File: config.mk
export PLATFORM = ihp-sg13g2
export DESIGN_NAME = imem_fetch
export DESIGN_NICKNAME = d
export VERILOG_FILES = /design/src/rtl/fetch_pkg.sv /design/src/rtl/fetch_fifo.sv /design/src/rtl/imem_fetch.sv
export SDC_FILE = /design/constraint.sdc
export NUM_CORES = 1
export LEC_CHECK = 0
export ABC_AREA = 1
export BUFFER_PORTS_ARGS = -buffer_cell sg13g2_buf_2
export CAP_MARGIN = 20
export CORE_UTILIZATION = 40
export CTS_CLUSTER_DIAMETER = 40
export DETAILED_ROUTE_END_ITERATION = 10
export SLEW_MARGIN = 10
export SYNTH_ARGS = -nofsm -noshare
export SYNTH_HDL_FRONTEND = slang
export SYNTH_SLANG_ARGS = --single-unit
File: constraint.sdc
create_clock -name clk -period 1.3 [get_ports clk]
set_clock_uncertainty 0.05 [all_clocks]
set_input_delay 0.26 -clock clk [delete_from_list [all_inputs] [get_ports clk]]
set_output_delay 0.26 -clock clk [all_outputs]
set_load 0.05 [all_outputs]
File: src/rtl/fetch_pkg.sv
// Shared types and default sizes for the instruction-fetch unit.
// Imported by the fetch top level; the struct documents the layout of one FIFO entry.
package fetch_pkg;

  localparam int unsigned PC_W_DEF    = 16;
  localparam int unsigned INSTR_W_DEF = 23;
  localparam int unsigned DEPTH_DEF   = 2;

  localparam logic [INSTR_W_DEF-1:0] HALT_WORD_DEF = 23'h7FFFFF;

  typedef enum logic [1:0] {
    IDLE,
    RUN,
    HALTED
  } fetch_state_t;

  // Entry layout as packed into the FIFO: PC in the upper bits, instruction below.
  typedef struct packed {
    logic [PC_W_DEF-1:0]    pc;
    logic [INSTR_W_DEF-1:0] instr;
  } fetch_entry_t;

endpackage

File: src/rtl/fetch_fifo.sv
// Small synchronous FIFO holding fetched {pc, instr} entries.
// Flush empties it in one cycle; the head reads as zero while empty.
module fetch_fifo #(
  parameter int unsigned WIDTH = 39,
  parameter int unsigned DEPTH = 2
) (
  input  logic                         clk,
  input  logic                         rst,
  input  logic                         i_push,
  input  logic                         i_pop,
  input  logic                         i_flush,
  input  logic [WIDTH-1:0]             i_data,
  output logic [WIDTH-1:0]             o_data,
  output logic [$clog2(DEPTH+1)-1:0]   o_count
);

  localparam int unsigned AW = $clog2(DEPTH);
  localparam int unsigned CW = $clog2(DEPTH+1);

  logic [WIDTH-1:0] r_mem [DEPTH];
  logic [AW-1:0]    r_rd_ptr;
  logic [AW-1:0]    r_wr_ptr;
  logic [CW-1:0]    r_count;

  logic w_empty;
  logic w_full;
  logic w_pop;
  logic w_push;

  assign w_empty = (r_count == '0);
  assign w_full  = (r_count == CW'(DEPTH));
  // A push into a full FIFO is legal only when the head leaves in the same cycle.
  assign w_pop   = i_pop && !w_empty && !i_flush;
  assign w_push  = i_push && (!w_full || w_pop) && !i_flush;

  always_ff @(posedge clk or posedge rst) begin
    if (rst) begin
      r_rd_ptr <= '0;
      r_wr_ptr <= '0;
      r_count  <= '0;
    end else if (i_flush) begin
      r_rd_ptr <= '0;
      r_wr_ptr <= '0;
      r_count  <= '0;
    end else begin
      if (w_push) begin
        r_wr_ptr <= r_wr_ptr + AW'(1);
      end
      if (w_pop) begin
        r_rd_ptr <= r_rd_ptr + AW'(1);
      end
      case ({w_push, w_pop})
        2'b10:   r_count <= r_count + CW'(1);
        2'b01:   r_count <= r_count - CW'(1);
        default: r_count <= r_count;
      endcase
    end
  end

  always_ff @(posedge clk) begin
    if (w_push) begin
      r_mem[r_wr_ptr] <= i_data;
    end
  end

  assign o_data  = w_empty ? '0 : r_mem[r_rd_ptr];
  assign o_count = r_count;

endmodule

File: src/rtl/imem_fetch.sv
// Instruction-fetch initiator: drives the imem PC/select, buffers returned words
// and hands them to decode over valid/ready, with redirect-flush and halt detection.
module imem_fetch
  import fetch_pkg::*;
#(
  parameter int unsigned         PC_W      = PC_W_DEF,
  parameter int unsigned         INSTR_W   = INSTR_W_DEF,
  parameter int unsigned         DEPTH     = DEPTH_DEF,
  parameter logic [INSTR_W-1:0]  HALT_WORD = INSTR_W'(HALT_WORD_DEF)
) (
  input  logic               clk,
  input  logic               rst,
  input  logic               start,
  input  logic [1:0]         prog_sel,
  output logic [PC_W-1:0]    imem_pc,
  output logic [1:0]         imem_select,
  input  logic [INSTR_W-1:0] imem_instruction,
  input  logic               redirect_valid,
  input  logic [PC_W-1:0]    redirect_pc,
  output logic               instr_valid,
  input  logic               instr_ready,
  output logic [INSTR_W-1:0] instr,
  output logic [PC_W-1:0]    instr_pc,
  output logic               busy,
  output logic               halted
);

  localparam int unsigned CW = $clog2(DEPTH+1);
  localparam int unsigned EW = PC_W + INSTR_W;

  fetch_state_t r_state;
  fetch_state_t w_state_nxt;
  logic [PC_W-1:0] r_pc;
  logic [PC_W-1:0] w_pc_nxt;
  logic [1:0]      r_sel;
  logic [1:0]      w_sel_nxt;

  logic          w_redirect;
  logic          w_push;
  logic          w_pop;
  logic          w_flush;
  logic          w_valid;
  logic [CW-1:0] w_count;
  logic [EW-1:0] w_head;

  assign w_valid    = (w_count != '0);
  assign w_redirect = redirect_valid && (r_state != IDLE);
  // Decode must not consume a word shown alongside a redirect; the flush drops it.
  assign w_pop      = w_valid && instr_ready && !w_redirect;

  always_comb begin
    w_state_nxt = r_state;
    w_pc_nxt    = r_pc;
    w_sel_nxt   = r_sel;
    w_push      = 1'b0;
    w_flush     = 1'b0;
    unique case (r_state)
      IDLE: begin
        if (start) begin
          w_state_nxt = RUN;
          w_pc_nxt    = '0;
          w_sel_nxt   = prog_sel;
        end
      end
      RUN: begin
        if (w_redirect) begin
          w_flush  = 1'b1;
          w_pc_nxt = redirect_pc;
        end else if ((w_count < CW'(DEPTH)) || w_pop) begin
          w_push   = 1'b1;
          w_pc_nxt = r_pc + PC_W'(1);
          if (imem_instruction == HALT_WORD) begin
            w_state_nxt = HALTED;
          end
        end
      end
      HALTED: begin
        if (w_redirect) begin
          w_flush     = 1'b1;
          w_state_nxt = RUN;
          w_pc_nxt    = redirect_pc;
        end else if (start) begin
          w_state_nxt = RUN;
          w_pc_nxt    = '0;
          w_sel_nxt   = prog_sel;
        end
      end
      default: begin
        w_state_nxt = IDLE;
      end
    endcase
  end

  always_ff @(posedge clk or posedge rst) begin
    if (rst) begin
      r_state <= IDLE;
      r_pc    <= '0;
      r_sel   <= '0;
    end else begin
      r_state <= w_state_nxt;
      r_pc    <= w_pc_nxt;
      r_sel   <= w_sel_nxt;
    end
  end

  fetch_fifo #(
    .WIDTH (EW),
    .DEPTH (DEPTH)
  ) u_fifo (
    .clk     (clk),
    .rst     (rst),
    .i_push  (w_push),
    .i_pop   (w_pop),
    .i_flush (w_flush),
    .i_data  ({r_pc, imem_instruction}),
    .o_data  (w_head),
    .o_count (w_count)
  );

  assign imem_pc     = r_pc;
  assign imem_select = r_sel;
  assign instr_valid = w_valid;
  assign instr_pc    = w_head[EW-1:INSTR_W];
  assign instr       = w_head[INSTR_W-1:0];
  assign busy        = (r_state == RUN);
  assign halted      = (r_state == HALTED);

endmodule

==> results.json, run 1 <==
{
  "status": "complete, but fails checks",
  "synthFlopType": "dfrbpq_1",
  "port_buffers": 105,
  "rsz0062_at_grt": "yes",
  "regArea_um2": 5010,
  "nets": 968,
  "ys_top_cells_by_count": "135 x o21ai_1, 102 x dfrbpq_1, 99 x inv_1",
  "diodes": 0,
  "fin_crit_ns": 1.43,
  "setup_violations": 33,
  "grt_util_all_layers": 0.0826,
  "ant_nets": 0,
  "route.detailed.drc": 0,
  "yosysUniqueCellTypes": 24,
  "hpwl_mm": 16.2,
  "hold_path.class": "input pin to flop",
  "yosys.area.top_type": "dfrbpq_1",
  "wire_per_inst_um": 22.9,
  "max_freq_mhz": 699,
  "yosys-top-cells-area": "dfrbpq_1 55%, o21ai_1 13%, nand2_1 7.8%, inv_1 5.9%, a21oi_1 5.0%",
  "cap_violations": 0,
  "slew-limit-headroom": 0.899,
  "vdd_ir_drop_max_v": 0.0121,
  "grt_overflow_total": 0,
  "die_area_um2": 34600,
  "first_pass_iters": 4,
  "cts_buffers": 17,
  "yosys.area.top_type_share": 0.548,
  "crit_type": "flop to flop",
  "post-route-period-util": 1.10,
  "hold_path_end": "imem_select[0]$_DFFE_PP0P_",
  "synth_area_um2": 9120,
  "crit_fanout": 3,
  "leakagePower_nw": 631,
  "power_w": 0.0182,
  "hold_depth": 2,
  "rr_endpoint": "imem_pc[14]$_DFFE_PP0P_",
  "vias_per_cell": 5.34,
  "finalHoldViolCount": 0,
  "routed_wl_mm": 21.3,
  "timing.hold.ws_ns": 0.107,
  "cts_root_buffer": "buf_8",
  "clk_path_buf_depth": 2,
  "n_fill_cell": 1123,
  "n_tap_cell": 0,
  "io_pins": 106,
  "grt_pass1_vias": 5291,
  "dp.cells": 875,
  "seq_area_frac_synth": 0.548,
  "r2r_slack_ns": -0.13,
  "gp_congestion": 0.526,
  "synth.most_common_cell": "o21ai_1",
  "critical_path_arrival_ns": 1.55,
  "worst_pin_slew_ns": 0.253,
  "holdCritStartpoint": "prog_sel[0]",
  "synth_cells": 610,
  "endpoint_kind": "flop",
  "cp-start-kind": "flop",
  "reg2regPathDepth": 11,
  "cts_max_level": 4,
  "vias": 4984,
  "core_um2": 22200,
  "num_rows": 39,
  "clk_latency_ns": 0.30,
  "cts_tree": "done",
  "instances_no_fill": 934,
  "die_y_um": 186,
  "setup_ws_ns": -0.130,
  "die_w_um": 186,
  "fin_tns_setup_ns": -1.33,
  "grt_pass1_wl_mm": 33.0,
  "p_per_area_nw_per_um2": 1280,
  "synth-seq-cells": 102,
  "maxSlewViolCount": 0,
  "initialDrtViolationCount": 247,
  "start_util": 0.411,
  "path_clk_slew_ns": 0.03,
  "drive_gt1_frac": 0.286,
  "grt_max_degree": 17,
  "multi_input_area_um2": 3540,
  "dp_slack_ns": -0.221,
  "area_growth_pct": 55.2,
  "r2r-start": "imem_pc[1]$_DFFE_PP0P_",
  "ys_warn_count": 1,
  "cts.sinks": 102,
  "violations": "fanout limit, setup timing",
  "synth.avg_cell_area_um2": 15.0,
  "antenna_found_initial": 0,
  "drv_fanout": 1,
  "cp_data_required_time_ns": 1.42
}
-- kinds of logic after synthesis --
logic type,Yosys count,share of synthesized area
buffers and inverters,138,0.0909
multiplexers,2,0.00398
other,1,0.000796
XOR/XNOR,1,0.00159
flip-flops,102,0.548
AO/OA/AOI/OAI,210,0.218
AND/OR/NAND/NOR,156,0.137
-- layer usage --
metal	part of all wire	up-vias	GRT usage	wire (µm)
Metal4	0.015	0	0.000517	324
Metal3	0.44	63	0.135	9450
Metal1	-	2663	-	-
Metal2	0.54	2258	0.202	11600
Metal5	0	-	0	0
-- layout by cell type, fill, tap and decap left out, types with 4 or more instances in the layout --
cell type / count
nor2_1: 11
nand3_1: 18
buf_2: 84
nand2_2: 5
inv_2: 7
tiehi: 78
a221oi_1: 7
a22oi_1: 13
a21o_1: 4
dfrbpq_2: 9
buf_1: 80
a21oi_1: 9
dfrbpq_1: 93
nand2_1: 95
nand4_1: 8
a21oi_2: 42
buf_16: 29
buf_8: 64
o21ai_1: 135
buf_4: 16
nor2_2: 6
inv_1: 103
-- area by class of cell --
cell class | instances | area share
timing repair buffer | 252 | 0.256
multi-input combinational | 369 | 0.250
clock inverter | 10 | 0.00385
clock buffer | 21 | 0.0550
inverter | 102 | 0.0409
tie | 78 | 0.0400
sequential | 102 | 0.354
-- repair_timing --
action,CTS,global route
setup buffers,14,17
hold buffers,0,0
gates resized for setup,167,44
endpoints found under the setup margin,91,134
pin swaps,24,27
endpoints found under the hold margin,0,0
-- critical path: stages (launching register included) --
cell and delay [ns]:
dfrbpq_2 0.19, nand2_2 0.06, nor3_2 0.09, nand4_1 0.11, buf_2 0.12, nor3_2 0.08, nand4_1 0.16, nor3_2 0.15
inv_1 0.07, nand2_1 0.04, nand3_1 0.09, a22oi_1 0.09
-- registers in the layout, indices dropped and copies added, names as in the netlist --
name and flops:
u_fifo.r_mem 78, imem_pc 16, imem_select 2, r_state 2, u_fifo.o_count 2, u_fifo.r_rd_ptr 1
u_fifo.r_wr_ptr 1
-- metrics by stage --
step,utilization,instance area (µm²)
after floorplan,-,9790
after global placement,0.521,11600
after detailed placement,0.522,11600
after CTS,0.620,13800
after global routing,0.637,14200
final,0.637,14200
-- power breakdown --
group	internal (W)	switching (W)	total (W)
combinational	0.00399	0.00465	0.00864
sequential	0.00618	0.000492	0.00667
clock	0.00190	0.000956	0.00286
total	0.0121	0.00610	0.0182
-- worst max path at each step --
stage                                      start  slack, ns  cells past startpoint                 endpoint
after floorplan           imem_pc[1]$_DFFE_PP0P_      -0.27                     11  imem_pc[15]$_DFFE_PP0P_
after global routing      imem_pc[1]$_DFFE_PP0P_      -0.24                     11  imem_pc[14]$_DFFE_PP0P_
final                     imem_pc[1]$_DFFE_PP0P_      -0.13                     11  imem_pc[14]$_DFFE_PP0P_
after global placement      imem_instruction[18]      -0.24                      7   r_state[1]$_DFFE_PP0P_
after CTS                 imem_pc[1]$_DFFE_PP0P_       -0.1                     11  imem_pc[14]$_DFFE_PP0P_
after detailed placement    imem_instruction[18]      -0.22                      7   r_state[1]$_DFFE_PP0P_
(Power assumes the default switching activity.)
==> run 2, diff against run 1 <==
--- a/config.mk
+++ b/config.mk
@@ -8,7 +8,7 @@
 export ABC_AREA = 1
 export BUFFER_PORTS_ARGS = -buffer_cell sg13g2_buf_2
 export CAP_MARGIN = 20
-export CORE_UTILIZATION = 40
+export CORE_UTILIZATION = 37
 export CTS_CLUSTER_DIAMETER = 40
 export DETAILED_ROUTE_END_ITERATION = 10
 export SLEW_MARGIN = 10
==> constraint.sdc (replaced) <==
create_clock -name clk -period 1.8 [get_ports clk]
set_clock_uncertainty 0.05 [all_clocks]
set_input_delay 0.36 -clock clk [delete_from_list [all_inputs] [get_ports clk]]
set_output_delay 0.36 -clock clk [all_outputs]
set_load 0.05 [all_outputs]
==> results.json, run 2 (synthesis gave the netlist of run 1 again) <==
{
  "status": "complete, but fails checks",
  "violations": "fanout limit",
  "layout_common_cells": "135 x o21ai_1, 112 x buf_2, 108 x inv_1",
  "grt_util_all_layers": 0.0697,
  "num_rows": 41,
  "post-route-period-util": 0.930,
  "start_util": 0.376,
  "startpoint": "u_fifo.o_count[0]$_DFFE_PP0P_",
  "endpoint_kind": "output port",
  "critical_path_arrival_ns": 1.26,
  "cap_violations": 0,
  "setup_violations": 0,
  "slew-limit-headroom": 0.821,
  "r2r-start": "imem_pc[1]$_DFFE_PP0P_",
  "clk_path_buf_depth": 2,
  "cp_num_buf_inv": 4,
  "setup_ws_ns": 0.126,
  "vdd_ir_drop_max_v": 0.0110,
  "routed_wl_mm": 18.7,
  "finalHoldViolCount": 0,
  "max_stage_delay_ns": 0.20,
  "die_area_um2": 36900,
  "area_growth_pct": 29.2,
  "largest_reg_flops": 78,
  "hold_path.class": "input pin to flop",
  "cp_data_required_time_ns": 1.39,
  "antenna_found_initial": 0,
  "routedLengthmetal2_mm": 9.27,
  "crit_fanout": 8,
  "final_area_um2": 11800,
  "gp_congestion": 0.548,
  "wl_metal4_um": 153,
  "crit_end": "instr_pc[8]",
  "max_freq_mhz": 597,
  "vias_per_cell": 5.28,
  "port_buffers": 105,
  "r2r_slack_ns": 0.15,
  "crit_type": "flop to output port",
  "core_um2": 24300,
  "holdCritStartpoint": "prog_sel[1]",
  "grt_pass1_wl_mm": 29.5,
  "nets": 899,
  "final_common_cell": "o21ai_1",
  "die_y_um": 192,
  "route.detailed.drc": 0,
  "diodes": 0,
  "dp_slack_ns": 0.100,
  "n_tap_cell": 0,
  "top_layer_used": "Metal4",
  "wire_per_inst_um": 21.8,
  "holdBufCountCts": 0,
  "cp_slowest_cell": "dfrbpq_1",
  "dpl_cell_area_um2": 11000,
  "maxSlewViolCount": 0,
  "worst_pin_slew_ns": 0.449,
  "grt_overflow_total": 0,
  "initialDrtViolationCount": 150,
  "rsz0062_at_grt": "yes",
  "hpwl_mm": 15.0,
  "cts.sinks": 102,
  "io_pins": 106,
  "cts_buffers": 17,
  "vias": 4543,
  "rr_endpoint": "imem_pc[15]$_DFFE_PP0P_",
  "cp.depth": 7,
  "reg2regPathDepth": 12,
  "cts_tree": "done",
  "wl_metal3_mm": 9.30,
  "grt_pass1_vias": 4835,
  "drv_fanout": 1,
  "path_clk_slew_ns": 0.03,
  "fin_crit_ns": 1.67,
  "p_per_area_nw_per_um2": 914,
  "first_pass_iters": 4,
  "cp-start-kind": "flop",
  "drive_gt1_frac": 0.167,
  "largest_register": "u_fifo.r_mem",
  "critical_path.cell_chain": "nor2_1, inv_2, buf_8, buf_1, o21ai_1, a21oi_1, buf_2",
  "cts_root_buffer": "buf_8",
  "ant_nets": 0,
  "die_w_um": 192,
  "grt_max_degree": 17,
  "leakagePower_nw": 835,
  "clk_latency_ns": 0.30,
  "cts_max_level": 4,
  "cp_top_family": "buffers and inverters"
}
[run 2: worst min path at each step]
| stage | to | slack (ns) | depth (start not counted) |
|---|---|---|---|
| floorplan | u_fifo.r_mem[1][0]$_DFFE_PP_ | 0.22 | 2 |
| global route | imem_select[1]$_DFFE_PP0P_ | 0.20 | 2 |
| finish | imem_select[1]$_DFFE_PP0P_ | 0.21 | 2 |
| detailed placement | u_fifo.r_mem[1][9]$_DFFE_PP_ | 0.23 | 2 |
| CTS | u_fifo.r_mem[1][9]$_DFFE_PP_ | 0.19 | 3 |
| global placement | u_fifo.r_mem[1][9]$_DFFE_PP_ | 0.23 | 2 |
[run 2: per-stage QoR]
step / TNS [ns] / power (W) / utilization / std cells / hold slack (ns)
after floorplan: 0 / 0.00751 / - / 687 / 0.218
after global placement: 0 / 0.00877 / 0.452 / 831 / 0.227
after detailed placement: 0 / 0.00881 / 0.452 / 831 / 0.232
after CTS: 0 / 0.0109 / 0.485 / 858 / 0.191
after global routing: -0.0210 / 0.0114 / 0.486 / 861 / 0.195
final: 0 / 0.0108 / 0.486 / 861 / 0.210
[run 2: report_power, final]
part	switching [W]	internal (W)
logic	0.00276	0.00118
clock network	0.000675	0.00135
registers	0.000367	0.00445
[run 2: final cells by class]
class,count,area (µm²)
clock inverter,10,54.4
tie,78,566
sequential,102,5000
timing repair buffer,183,1570
clock buffer,17,749
fill,1472,12500
multi-input combinational,369,3290
inverter,102,562
[run 2: worst register-to-register path, stage delays in order (launching register included)]
cell,delay (ns)
dfrbpq_1,0.22
nand2_2,0.09
nor3_2,0.12
nand4_1,0.12
buf_2,0.11
nor3_2,0.12
nand4_1,0.19
nor3_2,0.15
nand2_2,0.09
nand2_1,0.06
nand3_1,0.09
nand2_1,0.06
a21oi_2,0.05
[run 2: what timing repair did]
action,in CTS,in global routing
setup buffers,0,3
gates resized for setup,0,3
endpoints found under the setup margin,0,20
[run 2: per-layer routing]
layer / vias to the layer above / GRT usage
Metal3: 47 / 0.126
Metal2: 1985 / 0.155
Metal5: - / 0
Metal1: 2511 / -
Metal4: 0 / 0
==> run 3, diff against run 2 <==
==> constraint.sdc (replaced) <==
create_clock -name clk -period 1.8 [get_ports clk]
set_clock_uncertainty 0.05 [all_clocks]
set_input_delay 0.36 -clock clk [delete_from_list [all_inputs] [get_ports clk]]
set_output_delay 0.36 -clock clk [all_outputs]
set_load 0.005 [all_outputs]
==> results.json, run 3 (synthesis gave the netlist of run 1 again) <==
{
  "hpwl_mm": 14.6,
  "instances_no_fill": 851,
  "core_um2": 24300,
  "drv_fanout": 1,
  "post-route-period-util": 0.920,
  "vdd_ir_drop_max_v": 0.0163,
  "cts_tree": "done",
  "internal-power_w": 0.00697,
  "crit_type": "flop to output port",
  "grt_util_all_layers": 0.0682,
  "path_clk_slew_ns": 0.03,
  "clockPowerShare": 0.210,
  "cap_violations": 0,
  "start_util": 0.376,
  "io_pins": 106,
  "grt_pass1_wl_mm": 28.8,
  "vias": 4498,
  "cts_root_buffer": "buf_8",
  "clk_latency_ns": 0.30,
  "num_rows": 41,
  "port_buffers": 105,
  "grt_pass1_vias": 4733,
  "maxSlewViolCount": 0,
  "routed_wl_mm": 18.5,
  "vias_per_cell": 5.29,
  "gp_congestion": 0.546,
  "largest_register": "u_fifo.r_mem",
  "worst_pin_slew_ns": 0.474,
  "final_area_um2": 11800,
  "area_growth_pct": 29.1,
  "max_freq_mhz": 604,
  "power_frac_comb": 0.290,
  "wl_metal4_um": 143,
  "clk_path_buf_depth": 2,
  "cp_slowest_cell": "dfrbpq_1",
  "cts.sinks": 102,
  "antenna_found_initial": 0,
  "timing.hold.ws_ns": 0.209,
  "critical_path.cell_chain": "buf_1, buf_1, o21ai_1, a21oi_1, buf_2",
  "power_w": 0.00963,
  "wl_metal3_mm": 9.34,
  "die_w_um": 192,
  "hold_path.class": "input pin to flop",
  "die_y_um": 192,
  "finalHoldViolCount": 0,
  "diodes": 0,
  "slew-limit-headroom": 0.811,
  "first_pass_iters": 4,
  "crit_top_cell": "buf_1",
  "route.detailed.drc": 0,
  "power_frac_seq": 0.500,
  "dp.cells": 824,
  "largest_reg_flops": 78,
  "cts_buffers": 17,
  "drive_gt1_frac": 0.169,
  "cts_max_level": 4,
  "endpoint_kind": "output port",
  "final_common_cell": "o21ai_1",
  "p_per_area_nw_per_um2": 818,
  "holdBufCountCts": 0,
  "ant_nets": 0,
  "violations": "fanout limit",
  "cp_data_required_time_ns": 1.39,
  "cp_top_family": "buffers and inverters",
  "max_stage_delay_ns": 0.26,
  "p_sw_w": 0.00266,
  "layout_common_cells": "135 x o21ai_1, 111 x buf_2, 108 x inv_1",
  "initialDrtViolationCount": 244,
  "n_tap_cell": 0,
  "setup_violations": 0,
  "cp_num_buf_inv": 3,
  "grt_max_degree": 17,
  "die_area_um2": 36900,
  "dpl_cell_area_um2": 11000,
  "cp-start-kind": "flop",
  "leakagePower_nw": 839,
  "wire_per_inst_um": 21.7,
  "routedLengthmetal2_mm": 9.00,
  "fin_crit_ns": 1.66,
  "fin_tns_setup_ns": 0,
  "grt_overflow_total": 0,
  "rsz0062_at_grt": "no",
  "crit_fanout": 8,
  "critical_path_arrival_ns": 1.25,
  "status": "complete, but fails checks",
  "sw_frac_of_total": 0.276,
  "nets": 889
}
## run 3: power by group through the flow
stage          clock, W  combinational (W)  sequential (W)
6_report        0.00202            0.00280         0.00481
3_3_place_gp          0            0.00280         0.00484
4_1_cts         0.00206            0.00285         0.00482
5_1_grt         0.00216            0.00320         0.00489
2_1_floorplan         0            0.00162         0.00474
3_5_place_dp          0            0.00283         0.00485
## run 3: stage by stage
step,setup slack (ns),utilization
after CTS,0.0575,0.485
after floorplan,0.307,-
after global routing,0.0124,0.485
final,0.145,0.485
after detailed placement,0.109,0.452
after global placement,0.0956,0.452
## run 3: area by class of cell
class,count,area (µm²)
Sequential cell,102,5000
Clock inverter,10,54.4
Timing Repair Buffer,173,1550
Tie cell,78,566
Clock buffer,17,749
Multi-Input combinational cell,369,3290
Inverter,102,562
Fill cell,1472,12500
## run 3: worst register-to-register path, stage delays in order (launching register included)
cell,delay [ns]
dfrbpq_1,0.24
nand2_2,0.09
nor3_2,0.11
nand4_1,0.20
nor3_2,0.17
nand4_1,0.18
nor3_2,0.14
nand2_2,0.08
nand2_1,0.05
nand3_1,0.08
nand2_1,0.06
a21oi_2,0.05
## run 3: per-layer routing
| metal | global-route usage | up-vias | part of all wire |
|---|---|---|---|
| Metal1 | - | 2494 | - |
| Metal2 | 0.148 | 1968 | 0.49 |
| Metal3 | 0.126 | 33 | 0.51 |
| Metal4 | 0 | 3 | 0.0077 |
| Metal5 | 0 | - | 0.00043 |
## run 3: worst paths after layout
check | startpoint | cells after the start | to | slack, ns
worst max-delay path | u_fifo.r_rd_ptr$_DFFE_PP0P_ | 5 | instr[13] | 0.14
worst min-delay path | prog_sel[1] | 2 | imem_select[1]$_DFFE_PP0P_ | 0.21
worst max register to register | imem_pc[0]$_DFFE_PP0P_ | 11 | imem_pc[15]$_DFFE_PP0P_ | 0.19
worst min register to register | u_fifo.r_mem[1][11]$_DFFE_PP_ | 2 | u_fifo.r_mem[1][11]$_DFFE_PP_ | 0.24
max in group asynchronous | rst | 3 | imem_pc[15]$_DFFE_PP0P_ | 1.01
min in group asynchronous | rst | 2 | imem_pc[7]$_DFFE_PP0P_ | 0.39
## run 3: repair_timing
| action | in CTS | in global routing |
|---|---|---|
| endpoints found under the setup margin | 0 | 7 |
| gates resized for setup | 0 | 1 |
| setup buffers | 0 | 0 |
